`src/rtl/video_frame_guard_if.sv`:
```
// ----------------------------------------------------------------------------
// axi4_stream_if
// Pixel AXI4-Stream bundle used on both sides of video_frame_guard.
//   tvalid / tready : handshake
//   tdata           : pixel value, DATA_W bits
//   tuser           : frame start, set on the first pixel of a frame
//   tlast           : end of line, set on the last pixel of a line
// The master modport drives the payload; the slave modport drives tready.
// ----------------------------------------------------------------------------
interface axi4_stream_if #(
    parameter int DATA_W = 10
);
    logic              tvalid;
    logic              tready;
    logic [DATA_W-1:0] tdata;
    logic              tuser;
    logic              tlast;

    modport master (output tvalid, output tdata, output tuser, output tlast, input tready);
    modport slave  (input tvalid, input tdata, input tuser, input tlast, output tready);
endinterface

```
`src/rtl/video_frame_guard.sv`:
```
// ----------------------------------------------------------------------------
// video_frame_guard
// Checks a pixel AXI4-Stream against a fixed frame geometry and forwards only
// frames that started cleanly. After a geometry error every beat is dropped
// until the next frame start, so downstream IP never sees a partial frame.
//
// Ports:
//   clk_i        pixel clock
//   rst_n_i      asynchronous active-low reset
//   video_i      input pixel stream (slave)
//   video_o      guarded pixel stream (master), one register stage
//   locked_o     high while frames are being passed
//   line_err_o   one-cycle pulse after a line-length error
//   frame_err_o  one-cycle pulse after a frame-height error
//   frame_cnt_o  count of complete good frames, wraps at 16 bits
// ----------------------------------------------------------------------------
module video_frame_guard #(
    parameter int PX_WIDTH     = 10,
    parameter int FRAME_WIDTH  = 1920,
    parameter int FRAME_HEIGHT = 1080
) (
    input  logic          clk_i,
    input  logic          rst_n_i,
    axi4_stream_if.slave  video_i,
    axi4_stream_if.master video_o,
    output logic          locked_o,
    output logic          line_err_o,
    output logic          frame_err_o,
    output logic [15:0]   frame_cnt_o
);

    localparam int PX_W = $clog2(FRAME_WIDTH);
    localparam int LN_W = $clog2(FRAME_HEIGHT + 1);

    localparam logic [PX_W-1:0] PX_LAST = PX_W'(FRAME_WIDTH - 1);
    localparam logic [LN_W-1:0] LN_FULL = LN_W'(FRAME_HEIGHT);
    localparam logic [LN_W-1:0] LN_LAST = LN_W'(FRAME_HEIGHT - 1);

    typedef enum logic [1:0] {
        IDLE,
        PASS,
        DROP
    } state_t;

    state_t            state;
    state_t            state_nx;
    logic [PX_W-1:0]   px_cnt;
    logic [PX_W-1:0]   px_nx;
    logic [LN_W-1:0]   ln_cnt;
    logic [LN_W-1:0]   ln_nx;

    logic              ready;
    logic              accept;
    logic              fwd;
    logic              line_err_nx;
    logic              frame_err_nx;
    logic              frame_done;

    logic              vld_p1;
    logic [PX_WIDTH-1:0] data_p1;
    logic              user_p1;
    logic              last_p1;
    logic              line_err_p1;
    logic              frame_err_p1;
    logic [15:0]       frame_cnt;

    // Dropped beats obey the same ready rule as forwarded ones, so the guard
    // never throttles upstream harder than the output register does.
    assign ready         = !vld_p1 || video_o.tready;
    assign accept        = video_i.tvalid && ready;
    assign video_i.tready = ready;

    always_comb begin
        state_nx     = state;
        px_nx        = px_cnt;
        ln_nx        = ln_cnt;
        fwd          = 1'b0;
        line_err_nx  = 1'b0;
        frame_err_nx = 1'b0;
        frame_done   = 1'b0;

        if (accept) begin
            if (video_i.tuser) begin
                fwd      = 1'b1;
                px_nx    = PX_W'(1);
                ln_nx    = '0;
                state_nx = PASS;
                if (state == PASS) begin
                    // A frame that finished all its lines parks at
                    // ln_cnt == FRAME_HEIGHT, px_cnt == 0; anything else
                    // still in progress means the old frame was cut short.
                    if (!(ln_cnt == LN_FULL && px_cnt == '0) &&
                        (ln_cnt != '0 || px_cnt != '0)) begin
                        frame_err_nx = 1'b1;
                    end
                    if (px_cnt != '0) begin
                        line_err_nx = 1'b1;
                    end
                end
                // The start pixel counts as pixel 0; with FRAME_WIDTH >= 2 a
                // tlast on it is always a short line.
                if (video_i.tlast) begin
                    line_err_nx = 1'b1;
                    state_nx    = DROP;
                end
            end else if (state == PASS) begin
                if (ln_cnt == LN_FULL) begin
                    // Extra line after a complete frame: drop it.
                    frame_err_nx = 1'b1;
                    state_nx     = DROP;
                end else begin
                    fwd = 1'b1;
                    if (video_i.tlast) begin
                        if (px_cnt == PX_LAST) begin
                            px_nx      = '0;
                            ln_nx      = ln_cnt + 1'b1;
                            frame_done = (ln_cnt == LN_LAST);
                        end else begin
                            line_err_nx = 1'b1;
                            state_nx    = DROP;
                        end
                    end else if (px_cnt == PX_LAST) begin
                        line_err_nx = 1'b1;
                        state_nx    = DROP;
                    end else begin
                        px_nx = px_cnt + 1'b1;
                    end
                end
            end
        end
    end

    always_ff @(posedge clk_i or negedge rst_n_i) begin
        if (!rst_n_i) begin
            state        <= IDLE;
            px_cnt       <= '0;
            ln_cnt       <= '0;
            line_err_p1  <= 1'b0;
            frame_err_p1 <= 1'b0;
            frame_cnt    <= '0;
        end else begin
            state        <= state_nx;
            px_cnt       <= px_nx;
            ln_cnt       <= ln_nx;
            line_err_p1  <= line_err_nx;
            frame_err_p1 <= frame_err_nx;
            if (frame_done) begin
                frame_cnt <= frame_cnt + 16'd1;
            end
        end
    end

    // ---- output register stage (p1) ----
    always_ff @(posedge clk_i or negedge rst_n_i) begin
        if (!rst_n_i) begin
            vld_p1  <= 1'b0;
            data_p1 <= '0;
            user_p1 <= 1'b0;
            last_p1 <= 1'b0;
        end else if (ready) begin
            vld_p1 <= fwd;
            if (fwd) begin
                data_p1 <= video_i.tdata;
                user_p1 <= video_i.tuser;
                last_p1 <= video_i.tlast;
            end
        end
    end

    assign video_o.tvalid = vld_p1;
    assign video_o.tdata  = data_p1;
    assign video_o.tuser  = user_p1;
    assign video_o.tlast  = last_p1;

    assign locked_o    = (state == PASS);
    assign line_err_o  = line_err_p1;
    assign frame_err_o = frame_err_p1;
    assign frame_cnt_o = frame_cnt;

endmodule

```
`src/flat_wrapper.sv`:
```
// flat-port wrapper written by rule: the top's interface ports become plain ports
module video_frame_guard_flat 
#(
    parameter int PX_WIDTH     = 10,
    parameter int FRAME_WIDTH  = 1920,
    parameter int FRAME_HEIGHT = 1080
)
  (clk_i, rst_n_i, locked_o, line_err_o, frame_err_o, frame_cnt_o, video_i_tvalid, video_i_tdata, video_i_tuser, video_i_tlast, video_i_tready, video_o_tvalid, video_o_tdata, video_o_tuser, video_o_tlast, video_o_tready);
  axi4_stream_if #(.DATA_W((10))) video_i_i ();
  axi4_stream_if #(.DATA_W((10))) video_o_i ();
  input  logic clk_i;
  input  logic rst_n_i;
  output logic locked_o;
  output logic line_err_o;
  output logic frame_err_o;
  output logic [15:0] frame_cnt_o;
  input wire logic [$bits(video_i_i.tvalid)-1:0] video_i_tvalid;
  input wire logic [$bits(video_i_i.tdata)-1:0] video_i_tdata;
  input wire logic [$bits(video_i_i.tuser)-1:0] video_i_tuser;
  input wire logic [$bits(video_i_i.tlast)-1:0] video_i_tlast;
  output wire logic [$bits(video_i_i.tready)-1:0] video_i_tready;
  output wire logic [$bits(video_o_i.tvalid)-1:0] video_o_tvalid;
  output wire logic [$bits(video_o_i.tdata)-1:0] video_o_tdata;
  output wire logic [$bits(video_o_i.tuser)-1:0] video_o_tuser;
  output wire logic [$bits(video_o_i.tlast)-1:0] video_o_tlast;
  input wire logic [$bits(video_o_i.tready)-1:0] video_o_tready;
  assign video_i_i.tvalid = video_i_tvalid;
  assign video_i_i.tdata = video_i_tdata;
  assign video_i_i.tuser = video_i_tuser;
  assign video_i_i.tlast = video_i_tlast;
  assign video_i_tready = video_i_i.tready;
  assign video_o_tvalid = video_o_i.tvalid;
  assign video_o_tdata = video_o_i.tdata;
  assign video_o_tuser = video_o_i.tuser;
  assign video_o_tlast = video_o_i.tlast;
  assign video_o_i.tready = video_o_tready;
  video_frame_guard #(.PX_WIDTH(PX_WIDTH), .FRAME_WIDTH(FRAME_WIDTH), .FRAME_HEIGHT(FRAME_HEIGHT)) u_core (.clk_i(clk_i), .rst_n_i(rst_n_i), .video_i(video_i_i), .video_o(video_o_i), .locked_o(locked_o), .line_err_o(line_err_o), .frame_err_o(frame_err_o), .frame_cnt_o(frame_cnt_o));
endmodule
```
`config.mk`:
```
export PLATFORM = asap7
export DESIGN_NAME = video_frame_guard_flat
export DESIGN_NICKNAME = d
export VERILOG_FILES = /design/src/rtl/video_frame_guard_if.sv /design/src/rtl/video_frame_guard.sv /design/src/flat_wrapper.sv
export SDC_FILE = /design/constraint.sdc
export NUM_CORES = 1
export LEC_CHECK = 0
export BUFFER_PORTS_ARGS = -buffer_cell BUFx2_ASAP7_75t_R
export CORE_MARGIN = 1
export CORE_UTILIZATION = 58
export CORNER = TC
export CTS_CLUSTER_DIAMETER = 5
export DETAILED_ROUTE_END_ITERATION = 7
export GPL_TIMING_DRIVEN = 0
export PLACE_DENSITY = 0.82
export SLEW_MARGIN = 40
export SYNTH_ARGS = -nofsm -noshare
export SYNTH_HDL_FRONTEND = slang
export SYNTH_SLANG_ARGS = --single-unit
```
`constraint.sdc`:
```
# times in ps, capacitances in fF
create_clock -name clk_i -period 520 [get_ports clk_i]
set_clock_uncertainty 15 [all_clocks]
set_input_delay 26 -clock clk_i [delete_from_list [all_inputs] [get_ports clk_i]]
set_output_delay 26 -clock clk_i [all_outputs]
set_load 10 [all_outputs]
```
Yosys cells after proc, flatten, opt, wreduce, memory -nomap -nowiden
Index checks and enable logic that the tools add are counted.

operators by class
  equality and inequality tests = 8
  div/mod/pow operators = 0
  add/subtract/negate cells = 3
  $lt $le $gt $ge = 0
  multiply operators = 0
  shifts and indexed selects = 0
  bitwise logic cells = 0
  reduce and logical (&&, ||, !) cells = 18
  multiplexer cells = 44

operators with widths
  kind                     number
  $mux W11                 11
  $eq A11 B11 Y1 const B   3
  $mux W1                  26
  $add A11 B1 Y11 const B  2
  $reduce_bool A11 Y1      2
  $add A16 B1 Y16 const B  1
  $mux W2                  7
  $logic_not A11 Y1        1
  $reduce_and A5 Y1        2
  $reduce_bool A2 Y1       3
  $ne A4 B3 Y1 const B     1
  $reduce_and A4 Y1        1
  $reduce_bool A4 Y1       1
  $logic_and A1 B1 Y1      3
  $ne A3 B2 Y1 const B     1
  $ne A3 B3 Y1 const B     1
  $eq A2 B1 Y1 const B     1
  $logic_not A1 Y1         2
  $logic_or A1 B1 Y1       2
  $ne A2 B2 Y1 const B     1
  $reduce_and A2 Y1        1

storage, ports and cells
  bits in registers = 55
  bits in latches = 0
  memory bits (read-only) = 0
  bits in writable memories = 0
  logic and storage cells = 83
  memories = 0

Logic depth before layout (Yosys ltp)
Gate-level depths: netlist (run 1).

  word-level depth = 8
  gate-level depth with buffers = 7
  depth with buffers taken out = 5

Worst setup path before layout (run 1)
Ideal clock, no wire load.

  path type = flip-flop to flip-flop
  from = reg u_core.px_cnt[1]
  to = reg u_core.frame_cnt[2] (netlist: u_core.frame_cnt_o[2])
  library setup time = 26.2 ps
  buffers on the path = 1
  stages on the path, launching flop included = 7
  arrival = 334.6 ps
  clock period less this slack = 375.8 ps
  setup slack = 144.2 ps
  path through = DFFASRHQNx1 -> OR4x2 -> OR5x1 -> OR4x2 -> BUFx6f -> OR3x1 -> XNOR2x1

on the way
  word-level cells in the longest chain between the ends = 7

RTL lines
  element                 line                      text
  start, declared         video_frame_guard.sv:47   logic [PX_W-1:0] px_cnt;
  start signal, assigned  video_frame_guard.sv:143  px_cnt <= px_nx;
  $eq A11 B11 Y1          video_frame_guard.sv:114  if (px_cnt == PX_LAST) begin
  $mux W1                 video_frame_guard.sv:114
  $mux W1                 video_frame_guard.sv:113  if (video_i.tlast) begin
  $mux W1                 video_frame_guard.sv:107  if (ln_cnt == LN_FULL) begin
  $mux W1                 video_frame_guard.sv:106  end else if (state == PASS) begin
  $mux W1                 video_frame_guard.sv:83   if (video_i.tuser) begin
  $mux W1                 video_frame_guard.sv:82   if (accept) begin
  end signal, assigned    video_frame_guard.sv:148  frame_cnt <= frame_cnt + 16'd1;
  end, declared           video_frame_guard.sv:65   logic [15:0] frame_cnt;

No other way between the ends.
A chain may end at the register's enable or synchronous reset.

Worst setup path in the final report (run 1)
  from = reg u_core.px_cnt[0]
  to = reg u_core.frame_cnt[7] (netlist: u_core.frame_cnt_o[7])

Same word-level chain as after synthesis.

==> results.toml, run 1 <==
[status]
run_status = "complete, no violations"

[placed_design]
detailedPlacementHpwl_um = 608
placement.io_buffers = 48
place_congestion = 0.558

[grt]
grt_pass1_vias = 3237
globalRouteTotalUtil_pct = 9.57
grt_pass1_wl_um = 1520
grt_overflow_total = 0
largest_net_degree_at_the_start_of_global_routing = 56

[die]
die_width_um = 10.9
die_height_um = 10.9
initial_utilization_pct = 59.8
fp.dieArea_um2 = 118
row_count = 32
boundaryPins = 49
design.core.area_um2 = 76.0

[layout]
number_of_antenna_cells_inserted = 0
layout.area.seq_um2 = 20.8
filler_cells_inserted = 370
area_growth_syn_to_layout_pct = 24.9
num-nets-final = 485
fraction_of_layout_instances_using_a_drive_strength_above_1_pct = 33.4
multi_input_comb_area_um2 = 21.1
layout_commonest_cell = "BUFx2_ASAP7_75t_R"
layout.cells.most_common_list = "101 x BUFx2_ASAP7_75t_R, 57 x INVx1_ASAP7_75t_R, 55 x DFFASRHQNx1_ASAP7_75t_R, 55 x TIEHIx1_ASAP7_75t_R, 25 x OR3x1_ASAP7_75t_R"

[sta]
max-slew-margin-rel_pct = 47.2
hold_viol = 0
tns_ps = 0
maxSlewViolCount = 0
period_minus_slack_ps = 402
max_freq_mhz = 2490
grt_setup_unrepaired = "no"
final-setup-viol-count = 0
fin_hold_ws_ps = 5.08
tightestPinTransition_ps = 169
fraction_of_the_cycle_the_final_worst_path_needs_pct = 77.2

[logic_synthesis]
synth_area_um2 = 45.5
ys_seq_area_share_pct = 45.8
syn-instance-count = 321
mean_instance_size_in_the_synthesized_netlist_um2 = 0.142
ys.warnings.count = 1
synth_async_sr_flop_share_pct = 100
number_of_distinct_standard_cells_referenced_by_the_synthesized_netlist = 31
synth_seq_cells = 55
synth_top_flop_cell = "DFFASRHQNx1_ASAP7_75t_R"

[clock_network]
insertion_delay_ps = 59
tritoncts = "done"
postCtsSetupBuffers = 0
cts.path.max_buffers = 2
numCtsBuffers = 5
cts_hold_buf = 38
postCtsResizedCells = 0
cts.sinks = 55
htree_levels = 2
clkTransAtPathRegs_ps = 49
cts_root_buf = "BUFx2_ASAP7_75t_R"

[power_and_ir_drop]
netSwitchingPower_uw = 142
switching_share_pct = 43.5
clkPwrFrac_pct = 18.2
power.density_cell_area_mw_per_mm2 = 5750
share_comb_of_total_power_pct = 43.0
power.sequential.fraction_pct = 38.7
cellInternalPower_uw = 185
vdd.ir_drop.worst_mv = 1.96
leakagePower_uw = 0.0402

[worst_setup_path]
worstReg2RegStart = "u_core.px_cnt[0]"
timing.critical_path.required_ps = 545
crit_fanout = 10
r2r_end = "u_core.frame_cnt_o[7]"
path_class = "reg -> reg"
reg2regPathDepth = 7
worst-endpoint-arrival_ps = 427
cpPeakStageDelay_ps = 70
rrSetupSlack_ps = 118
critical_path.endpoint_type = "flip-flop"
cpLargestDelayFamily = "simple AND/OR/NAND/NOR gates"
timing.critical_path.cells = "BUFx6f, OR4x2, OR5x1, OR4x2, BUFx6f, OR3x1, XNOR2x1"
count_of_buffering_cells_on_the_critical_path_with_inverters_included = 2
worstSetupStartpointType = "flip-flop"
critPathSlowestCell = "DFFASRHQNx1_ASAP7_75t_R"

[drt]
detail_route.vias_per_cell = 6.56
drt_first_iter_violations = 95
routed_wire_length_per_instance_um = 1.71
drt_pre_antenna_iters = 3
final_wirelength_um = 911
via_count = 3504
detail-route-antenna-nets = 0
drc = 0

[worst_hold_path]
min_path_type = "in -> reg"
worstHoldPathCells = 4
holdPathEnd = "u_core.video_o.tlast"
worstHoldStart = "video_i_tlast"

[flow_run]
cap_viol_max_count = 0
[synthesized netlist by cell type (all sizes together), types with 2 or more instances]
| cell | number | area share [%] |
|---|---|---|
| AND3 | 6 | 1.2 |
| OR5 | 6 | 1.5 |
| OR3 | 25 | 4.8 |
| AND4 | 6 | 1.3 |
| OA21 | 3 | 0.67 |
| INV | 57 | 5.5 |
| BUF | 12 | 2.2 |
| XNOR2 | 14 | 5.2 |
| OAI22 | 4 | 1.3 |
| OAI21 | 18 | 4.6 |
| OR4 | 14 | 3.2 |
| DFFASRHQN | 55 | 46 |
| AOI21 | 5 | 1.3 |
| AND5 | 2 | 0.51 |
| NAND3 | 5 | 1.8 |
| AO221 | 4 | 1.3 |
| NAND2 | 14 | 2.7 |
| AND2 | 19 | 3.7 |
| AO21 | 18 | 3.5 |
| OR2 | 6 | 1.2 |
| NOR2 | 11 | 2.1 |
| OA211 | 11 | 2.8 |
[worst max path at each step]
| stage | slack (ps) | from | end | depth (start not counted) |
|---|---|---|---|---|
| after floorplan | 144 | u_core.px_cnt[1] | u_core.frame_cnt_o[2] | 6 |
| after global placement | 126 | u_core.px_cnt[1] | u_core.frame_cnt_o[7] | 6 |
| after detailed placement | 124 | u_core.px_cnt[1] | u_core.frame_cnt_o[7] | 6 |
| after CTS | 122 | u_core.px_cnt[0] | u_core.frame_cnt_o[7] | 7 |
| after global routing | 110 | u_core.px_cnt[0] | u_core.frame_cnt_o[2] | 7 |
| final | 118 | u_core.px_cnt[0] | u_core.frame_cnt_o[7] | 7 |
[cells by family after synthesis]
| family | Yosys count | share of synthesized area, % |
|---|---|---|
| other cells | 1 | 0.0962 |
| flops | 55 | 45.8 |
| simple gates | 115 | 24.3 |
| compound gates | 67 | 16.9 |
| xor+xnor | 14 | 5.16 |
| buf+inv | 69 | 7.73 |
[area by class of cell]
class	instances	area share [%]
buffer	12	1.80
timing repair buffer	87	11.2
multi-input combinational	196	37.1
clock buffer	7	1.13
sequential	55	36.7
inverter	57	4.39
tap	64	3.29
clock inverter	1	0.154
tie	55	4.24
[metrics by stage]
stage / util (%) / cells / total power (uW) / setup slack (ps) / cell area [um2]
after floorplan: - / 375 / 233 / 144 / 47.8
after global placement: 70.0 / 487 / 255 / 126 / 53.2
after detailed placement: 70.0 / 487 / 257 / 124 / 53.2
after CTS: 74.6 / 533 / 325 / 122 / 56.7
after global routing: 74.7 / 534 / 336 / 110 / 56.8
final: 74.7 / 534 / 327 / 118 / 56.8
[sequential cells by signal, indices dropped and copies added (netlist names)]
register,count
u_core.video_o.tvalid,1
u_core.video_o.tdata,10
u_core.video_o.tlast,1
u_core.frame_cnt_o,16
u_core.px_cnt,11
u_core.state,2
u_core.video_o.tuser,1
u_core.line_err_o,1
u_core.frame_err_o,1
u_core.ln_cnt,11
[per-layer routing]
layer / up-vias / GRT usage (%) / share of wire, % / wire length, um
M1: 1318 / - / - / -
M2: 1904 / 23.3 / 36 / 328
M3: 264 / 19.1 / 51 / 463
M4: 18 / 2.44 / 11 / 104
M5: 0 / 1.91 / 1.6 / 15
M6: 0 / 0 / 0 / 0
M7: - / 0 / 0 / 0
[tightest hold or removal path, delay by kind of cell]
kind	cells	cell delay [ps]
buffers and inverters	3	57
AO/OA/AOI/OAI	1	20
[power groups by stage]
stage / Combinational [uW] / Clock [uW] / Sequential, uW
after floorplan: 105 / 0 / 128
after global placement: 126 / 0 / 129
after detailed placement: 128 / 0 / 130
after CTS: 139 / 60.3 / 126
after global routing: 146 / 62.9 / 128
final: 141 / 59.5 / 127
Power figures use the tool's default switching activity.
==> run 2: changes to the inputs <==
clock period = 410 ps   (was 520 ps; I/O delays follow)
==> results.toml, run 2 (synthesized netlist as in run 1, its figures left out) <==
[clock_network]
tritoncts = "done"
numCtsBuffers = 5
htree_levels = 2
cts.sinks = 55
cts_root_buf = "BUFx2_ASAP7_75t_R"
cts.path.max_buffers = 2
postCtsResizedCells = 0
clkTransAtPathRegs_ps = 50
insertion_delay_ps = 60
postCtsSetupBuffers = 0

[sta]
final-setup-viol-count = 0
fraction_of_the_cycle_the_final_worst_path_needs_pct = 98.0
maxSlewViolCount = 0
fin_hold_ws_ps = 1.85
max-slew-margin-rel_pct = 74.2
grt_setup_unrepaired = "no"
period_minus_slack_ps = 402
tns_ps = 0
tightestPinTransition_ps = 82.6
hold_viol = 0
max_freq_mhz = 2490

[layout]
area_growth_syn_to_layout_pct = 27.1
number_of_antenna_cells_inserted = 0
layout.cells.most_common_list = "106 x BUFx2_ASAP7_75t_R, 57 x INVx1_ASAP7_75t_R, 55 x DFFASRHQNx1_ASAP7_75t_R, 55 x TIEHIx1_ASAP7_75t_R, 25 x OR3x1_ASAP7_75t_R"
largest_reg_flops = 16
final_util_pct = 76.0
layout_commonest_cell = "BUFx2_ASAP7_75t_R"
fraction_of_layout_instances_using_a_drive_strength_above_1_pct = 34.4
num-nets-final = 492

[status]
run_status = "complete, no violations"

[drt]
detail_route.vias_per_cell = 6.56
detail-route-antenna-nets = 0
final_wirelength_um = 939
route.m4.wl_um = 104
route.m3.wl_um = 480
routedLengthm2_um = 338
routed_wire_length_per_instance_um = 1.74
drt_pre_antenna_iters = 3
drt_first_iter_violations = 84
drc = 0
via_count = 3548

[worst_setup_path]
crit_fanout = 10
timing.critical_path.required_ps = 435
worstSetupStartpointType = "flip-flop"
path_class = "reg -> reg"
worst-endpoint-arrival_ps = 427
critical_path.endpoint_type = "flip-flop"

[grt]
grt_pass1_wl_um = 1520
globalRouteTotalUtil_pct = 9.59
grt_pass1_vias = 3249
grt_overflow_total = 0
largest_net_degree_at_the_start_of_global_routing = 56

[power_and_ir_drop]
leakagePower_uw = 0.0416
total_power_uw = 419
power.density_cell_area_mw_per_mm2 = 7240
vdd.ir_drop.worst_mv = 2.73

[placed_design]
place_congestion = 0.558
detailedPlacementHpwl_um = 608
placement.io_buffers = 48

[flow_run]
cap_viol_max_count = 0

[die]
fp.dieArea_um2 = 118
die_width_um = 10.9
design.core.area_um2 = 76.0
initial_utilization_pct = 59.8
die_height_um = 10.9
row_count = 32
boundaryPins = 49

[worst_hold_path]
min_path_type = "in -> async"
run 2: cell count changes in the layout (fill, tap and decap cells not counted), sizes merged:
| cell | delta |
|---|---|
| BUF | +7 |
run 2: metrics by stage:
stage	instance area, um2	std cells	setup slack, ps
floorplan	47.8	375	34.2
global placement	53.2	487	16.4
detailed placement	53.2	487	14.0
CTS	56.9	536	11.7
global route	57.8	541	0.310
finish	57.8	541	8.11
run 2: where the power goes:
| group | internal (uW) | switching [uW] | total, uW |
|---|---|---|---|
| combinational | 68.1 | 114 | 182 |
| sequential | 142 | 18.1 | 161 |
| clock | 26.3 | 49.3 | 75.6 |
run 2: critical path, cell delays in order (launching register included):
cell	delay (ps)
DFFASRHQNx1_ASAP7_75t_R	70
BUFx6f_ASAP7_75t_R	26
OR4x2_ASAP7_75t_R	55
OR5x1_ASAP7_75t_R	66
OR4x2_ASAP7_75t_R	64
BUFx6f_ASAP7_75t_R	30
OR3x1_ASAP7_75t_R	37
XNOR2x1_ASAP7_75t_R	14
run 2: per-layer routing:
metal	up-vias	GRT usage (%)	part of all wire, %
M7	-	0	0
M6	0	0	0
M5	0	1.91	1.6
M4	18	2.44	11
M3	262	19.1	51
M2	1936	23.4	36
M1	1332	-	-
run 2: area by class of cell:
class / instances / area, um2
Buffer: 12 / 1.02
Multi-Input combinational cell: 196 / 21.1
Clock inverter: 1 / 0.0875
Sequential cell: 55 / 20.8
Fill cell: 353 / 18.2
Timing Repair Buffer: 94 / 7.38
Tie cell: 55 / 2.41
Inverter: 57 / 2.49
Clock buffer: 7 / 0.642
Tap cell: 64 / 1.87
run 2: path summary, 6_finish.rpt:
check                                       from                       to  slack [ps]  depth (start not counted)
worst min-delay path                     rst_n_i  u_core.video_o.tdata[7]           2                          6
worst max register to register  u_core.px_cnt[0]    u_core.frame_cnt_o[7]           8                          7
worst min register to register  u_core.ln_cnt[1]         u_core.ln_cnt[1]          47                          1
min in group clk_i                 video_i_tlast         u_core.px_cnt[7]           3                          5
max in group asynchronous                rst_n_i         u_core.ln_cnt[3]         290                          8
worst max-delay path            u_core.px_cnt[0]    u_core.frame_cnt_o[7]           8                          7
run 2: timing repair:
item,in CTS,in global routing
hold buffers,41,3
setup endpoints to repair,0,0
endpoints found under the hold margin,74,27
